===== config.mk =====
export PLATFORM = asap7
export DESIGN_NAME = btn_conditioner
export DESIGN_NICKNAME = d
export VERILOG_FILES = /design/src/rtl/btn_pkg.sv /design/src/rtl/sync_2ff.sv /design/src/rtl/btn_conditioner.sv
export SDC_FILE = /design/constraint.sdc
export NUM_CORES = 1
export LEC_CHECK = 0
export ABC_AREA = 1
export ABC_CLOCK_PERIOD_IN_PS = 460
export BUFFER_PORTS_ARGS = -buffer_cell BUFx4_ASAP7_75t_R
export CAP_MARGIN = 5
export CORE_MARGIN = 1.5
export CORE_UTILIZATION = 35
export CORNER = TC
export CTS_CLUSTER_SIZE = 28
export DETAILED_ROUTE_END_ITERATION = 12
export PLACE_DENSITY = 0.53
export SYNTH_ARGS = -nofsm -noshare
export SYNTH_HDL_FRONTEND = slang
export SYNTH_SLANG_ARGS = --single-unit

===== constraint.sdc =====
# times in ps, capacitances in fF
create_clock -name i_clk -period 460 [get_ports i_clk]
set_clock_uncertainty 10 [all_clocks]
set_input_delay 69 -clock i_clk [delete_from_list [all_inputs] [get_ports i_clk]]
set_output_delay 69 -clock i_clk [all_outputs]
set_load 1 [all_outputs]

===== src/rtl/btn_pkg.sv =====
// Shared definitions for the button conditioner: FSM state encoding and counter sizing.
package btn_pkg;

    typedef enum logic [1:0] {
        IDLE        = 2'b00,
        DEB_PRESS   = 2'b01,
        HELD        = 2'b10,
        DEB_RELEASE = 2'b11
    } btn_state_t;

    // Bits needed to hold 0..max_val.
    function automatic int cnt_width(input int max_val);
        return (max_val < 1) ? 1 : $clog2(max_val + 1);
    endfunction

endpackage


===== src/rtl/sync_2ff.sv =====
// Two-flop synchronizer for a single asynchronous bit; both stages clear on reset.
module sync_2ff (
    input  logic i_clk,
    input  logic i_reset_n,
    input  logic i_d,
    output logic o_q
);

    logic meta;

    // NOTE: sequential state uses non-blocking assignments so both stages sample pre-edge values.
    always_ff @(posedge i_clk or negedge i_reset_n) begin
        if (!i_reset_n) begin
            meta <= 1'b0;
            o_q  <= 1'b0;
        end else begin
            meta <= i_d;
            o_q  <= meta;
        end
    end

endmodule


===== src/rtl/btn_conditioner.sv =====
// Debounced button with press/release pulses and optional auto-repeat.
// Auto-repeat is built only when BTN_CONDITIONER_AUTOREPEAT_EN is defined.
module btn_conditioner
    import btn_pkg::*;
#(
    parameter int DEBOUNCE_CYCLES      = 10000,
    parameter int REPEAT_DELAY_CYCLES  = 500000,
    parameter int REPEAT_PERIOD_CYCLES = 100000,
    parameter bit ACTIVE_LOW           = 1'b0
) (
    input  logic i_clk,
    input  logic i_reset_n,
    input  logic i_btn,
    output logic o_level,
    output logic o_press,
    output logic o_release,
    output logic o_repeat,
    output logic o_event
);

    localparam int               DEB_W   = cnt_width(DEBOUNCE_CYCLES);
    localparam logic [DEB_W-1:0] DEB_MAX = DEB_W'(DEBOUNCE_CYCLES);
    localparam logic [DEB_W-1:0] DEB_ONE = DEB_W'(1);

    logic             btn_sync;
    logic             s_btn;
    btn_state_t       state_q, state_d;
    logic [DEB_W-1:0] deb_cnt_q, deb_cnt_d;
    logic             level_d, press_d, release_d;

    sync_2ff u_sync (
        .i_clk     (i_clk),
        .i_reset_n (i_reset_n),
        .i_d       (i_btn),
        .o_q       (btn_sync)
    );

    assign s_btn = ACTIVE_LOW ? ~btn_sync : btn_sync;

    always_ff @(posedge i_clk or negedge i_reset_n) begin
        if (!i_reset_n) begin
            state_q   <= IDLE;
            deb_cnt_q <= '0;
            o_level   <= 1'b0;
            o_press   <= 1'b0;
            o_release <= 1'b0;
        end else begin
            state_q   <= state_d;
            deb_cnt_q <= deb_cnt_d;
            o_level   <= level_d;
            o_press   <= press_d;
            o_release <= release_d;
        end
    end

    // NOTE: every comb output gets a default first, so no path can infer a latch.
    always_comb begin
        state_d   = state_q;
        deb_cnt_d = deb_cnt_q;
        unique case (state_q)
            IDLE: begin
                deb_cnt_d = '0;
                if (s_btn) begin
                    state_d   = DEB_PRESS;
                    deb_cnt_d = DEB_ONE;
                end
            end
            DEB_PRESS: begin
                if (!s_btn) begin
                    state_d   = IDLE;
                    deb_cnt_d = '0;
                end else if (deb_cnt_q >= DEB_MAX) begin
                    state_d   = HELD;
                    deb_cnt_d = '0;
                end else begin
                    deb_cnt_d = deb_cnt_q + DEB_ONE;
                end
            end
            HELD: begin
                deb_cnt_d = '0;
                if (!s_btn) begin
                    state_d   = DEB_RELEASE;
                    deb_cnt_d = DEB_ONE;
                end
            end
            DEB_RELEASE: begin
                if (s_btn) begin
                    state_d   = HELD;
                    deb_cnt_d = '0;
                end else if (deb_cnt_q >= DEB_MAX) begin
                    state_d   = IDLE;
                    deb_cnt_d = '0;
                end else begin
                    deb_cnt_d = deb_cnt_q + DEB_ONE;
                end
            end
            default: begin
                state_d   = IDLE;
                deb_cnt_d = '0;
            end
        endcase
    end

    // Outputs are registered from the next state, so edges line up with o_level.
    always_comb begin
        level_d   = (state_d == HELD) || (state_d == DEB_RELEASE);
        press_d   = level_d && !o_level;
        release_d = !level_d && o_level;
    end

`ifdef BTN_CONDITIONER_AUTOREPEAT_EN
    localparam int RPT_MAX = (REPEAT_DELAY_CYCLES > REPEAT_PERIOD_CYCLES) ?
                             REPEAT_DELAY_CYCLES : REPEAT_PERIOD_CYCLES;
    localparam int               RPT_W      = cnt_width(RPT_MAX);
    localparam logic [RPT_W-1:0] RPT_DELAY  = RPT_W'(REPEAT_DELAY_CYCLES);
    localparam logic [RPT_W-1:0] RPT_PERIOD = RPT_W'(REPEAT_PERIOD_CYCLES);
    localparam logic [RPT_W-1:0] RPT_ONE    = RPT_W'(1);

    logic [RPT_W-1:0] rpt_cnt_q;
    logic             rpt_q;

    // Timer counts down to 1 and fires; a release in the same cycle suppresses it.
    always_ff @(posedge i_clk or negedge i_reset_n) begin
        if (!i_reset_n) begin
            rpt_cnt_q <= '0;
            rpt_q     <= 1'b0;
        end else begin
            rpt_q <= 1'b0;
            if (press_d) begin
                rpt_cnt_q <= RPT_DELAY;
            end else if (!level_d) begin
                rpt_cnt_q <= '0;
            end else if (rpt_cnt_q == RPT_ONE) begin
                rpt_q     <= 1'b1;
                rpt_cnt_q <= RPT_PERIOD;
            end else if (rpt_cnt_q != '0) begin
                rpt_cnt_q <= rpt_cnt_q - RPT_ONE;
            end
        end
    end

    assign o_repeat = rpt_q;
`else
    assign o_repeat = 1'b0;
`endif

    assign o_event = o_press | o_repeat;

endmodule


==> results.json <==
{
  "layout-drive-gt1-share_pct": 16.0,
  "fin_crit_sh_pct": 59.1,
  "grt_max_degree": 21,
  "initial_core_util_pct": 36.1,
  "period_needed_ps": 272,
  "cts_setup_buffers": 0,
  "powerDensity_nw_per_um2": 3430,
  "clk-insertion-delay-late_ps": 47,
  "maxCapViolCount": 0,
  "async_reset_ff_share_pct": 100,
  "ir_worst_vdd_mv": 0.790,
  "ys_types": 20,
  "criticalPathCategory": "reg -> reg",
  "dp_hpwl_um": 196,
  "tns_ps": 0,
  "end_kind": "flip-flop",
  "hold_class": "in -> async",
  "rsz0062_at_grt": "false",
  "total_power_w": 0.0000675,
  "cp_max_fo": 10,
  "coreArea_sq_um": 46.3,
  "root_buffer": "BUFx2",
  "num_antenna_cells": 0,
  "worst_ep_required_time_ps": 479,
  "dieArea_sq_um": 98.1,
  "regToRegEndpoint": "deb_cnt_q[1]",
  "h-tree-depth": 1,
  "netlist_instances": 118,
  "postSynthAreaPerCell_sq_um": 0.141,
  "gr-total-overflow": 0,
  "p_sw_w": 0.0000213,
  "ys_seq_elements": 20,
  "maxSlewViolCount": 0,
  "grt_pass1_wl_um": 411,
  "area_growth_pct": 18.0,
  "power_frac_seq_pct": 46.7,
  "final_util_pct": 42.6,
  "std_cell_rows": 25,
  "synthTopCellsByCount": "INVx1, DFFASRHQNx1, NOR2x1",
  "yosys_warnings": 1,
  "ant_nets": 0,
  "gr-usage-m4_pct": 0.986,
  "die_x_um": 9.91,
  "p_comb_share_pct": 8.7,
  "synth.top_cell.area_share_pct": 45.4,
  "critPathLaunchType": "flip-flop",
  "power.internal_w": 0.0000462,
  "grt_pass1_vias": 912,
  "cp.buffers_inverters": 0,
  "cts_tree": "built",
  "nets": 148,
  "wire_per_inst_um": 1.26,
  "p_clk_share_pct": 44.6,
  "grt.busiest_layer": "M2",
  "hold_viol_final": 0,
  "use_m2_pct": 7.45,
  "worstRegToRegCells": 5,
  "clock-sinks": 20,
  "drc": 0,
  "crit_arrival_ps": 291,
  "numPortBuffers": 6,
  "placed_cells": 190,
  "clk_pin_slew_ps": 36,
  "swShare_pct": 31.5,
  "die_y_um": 9.91,
  "fmax_mhz": 3680,
  "slew_headroom_pct": 69.0,
  "ctsHoldBuffers": 0,
  "ctsResizeCount": 0,
  "synth_most_common_cell": "INVx1",
  "worst_path_largest_cell_delay_ps": 90,
  "rr_startpoint": "deb_cnt_q[10]",
  "synth_flop_cell": "DFFASRHQNx1",
  "top_level_ports": 8,
  "track_usage_pct": 3.31,
  "worst-path-stages": 5,
  "cts_made_buffers": 3,
  "drtIter0Drc": 16,
  "synthTopCellsByArea": "DFFASRHQNx1, NOR2x1, NAND3x1",
  "drt-total-wl_um": 244,
  "worst_pin_slew_ps": 99.2,
  "cp_cell_sequence": "NOR2x2 > NAND2x2 > OAI21x1 > AOI21x1 > AND3x1",
  "setup_viol": 0,
  "clockBufferDepth": 2,
  "critical_path.top_delay_family": "flip-flops",
  "p_leak_nw": 11.8,
  "crit_slowest_cell": "DFFASRHQNx1",
  "fin_cells": 194,
  "status": "completed",
  "synthesis.area_sq_um": 16.7,
  "globalplace.congestion": 0.477,
  "synth.largest_area_cell": "DFFASRHQNx1",
  "grtUsagem3_pct": 6.29,
  "reg2reg_slack_ps": 188,
  "drt_first_pass_iters": 2,
  "vias": 963,
  "post_drt_via_cell_ratio": 4.96,
  "synth-seq-area-share_pct": 45.4
}
-- layout by cell type (no fill, tap or decap), types with 3 or more instances in the layout --
cell type / synthesis / layout
BUFx2: 2 / 3
XOR2x2: 4 / 4
OAI21x1: 5 / 5
AND2x2: 5 / 5
NAND2x1: 9 / 9
NOR2x1: 20 / 20
INVx1: 21 / 21
BUFx4: 0 / 6
NAND3x1: 6 / 6
TIEHIx1: 1 / 20
AND3x1: 8 / 8
DFFASRHQNx1: 20 / 20
NOR3x1: 4 / 4
AOI21x1: 6 / 6
-- power by group through the flow --
stage / Sequential, W / Clock, W / Combinational, W
5_1_grt: 0.0000316 / 0.0000326 / 0.00000635
3_3_place_gp: 0.0000327 / 0 / 0.00000583
4_1_cts: 0.0000315 / 0.0000308 / 0.00000589
6_report: 0.0000315 / 0.0000301 / 0.00000588
3_5_place_dp: 0.0000327 / 0 / 0.00000588
2_1_floorplan: 0.0000326 / 0 / 0.00000423
-- logic make-up after synthesis --
group,count (synthesis),share of synthesized area (%)
xor+xnor,5,4.80
flops,20,45.4
buf+inv,25,7.69
simple gates,54,33.4
other cells,2,0.524
compound gates,12,8.21
-- worst reg2reg max path, stage delays in order (launching register included) --
cell         delay, ps
DFFASRHQNx1         90
NOR2x2              27
NAND2x2             18
OAI21x1             16
AOI21x1             51
AND3x1              43
-- worst max-delay path by stage --
stage             startpoint       endpoint  slack, ps
5_1_grt        deb_cnt_q[10]  deb_cnt_q[11]        178
4_1_cts        deb_cnt_q[10]  deb_cnt_q[12]        189
2_1_floorplan   deb_cnt_q[0]  deb_cnt_q[11]        215
6_report       deb_cnt_q[10]   deb_cnt_q[1]        188
3_5_place_dp   deb_cnt_q[10]  deb_cnt_q[13]        189
3_3_place_gp   deb_cnt_q[10]  deb_cnt_q[11]        193
-- sequential cells by signal, summed over array words and instances, names as in the netlist --
| signal | flops |
|---|---|
| u_sync.o_q | 1 |
| state_q | 2 |
| o_press | 1 |
| deb_cnt_q | 14 |
| o_release | 1 |
| u_sync.meta | 1 |
-- area by class of cell --
cell class,instances,area [sq um]
fill,223,26.6
multi-input combinational,71,7.74
sequential,20,7.58
tap,50,1.46
inverter,22,0.991
tie,21,0.919
timing repair buffer,6,0.612
clock buffer,4,0.394
-- per-stage QoR --
step	setup slack, ps	hold WS [ps]	cell area, sq um
final	188	11.4	19.7
after global routing	178	8.32	19.7
after CTS	189	11.3	19.7
after detailed placement	189	36.9	19.3
after global placement	193	36.6	19.3
after floorplan	215	36.6	17.5
-- layer usage --
layer | part of all wire, % | routed length, um
M2 | 43 | 106
M7 | 0 | 0
M6 | 0 | 0
M5 | 3.3 | 8
M3 | 50 | 121
M4 | 3.3 | 8
Power figures use the tool's default switching activity.
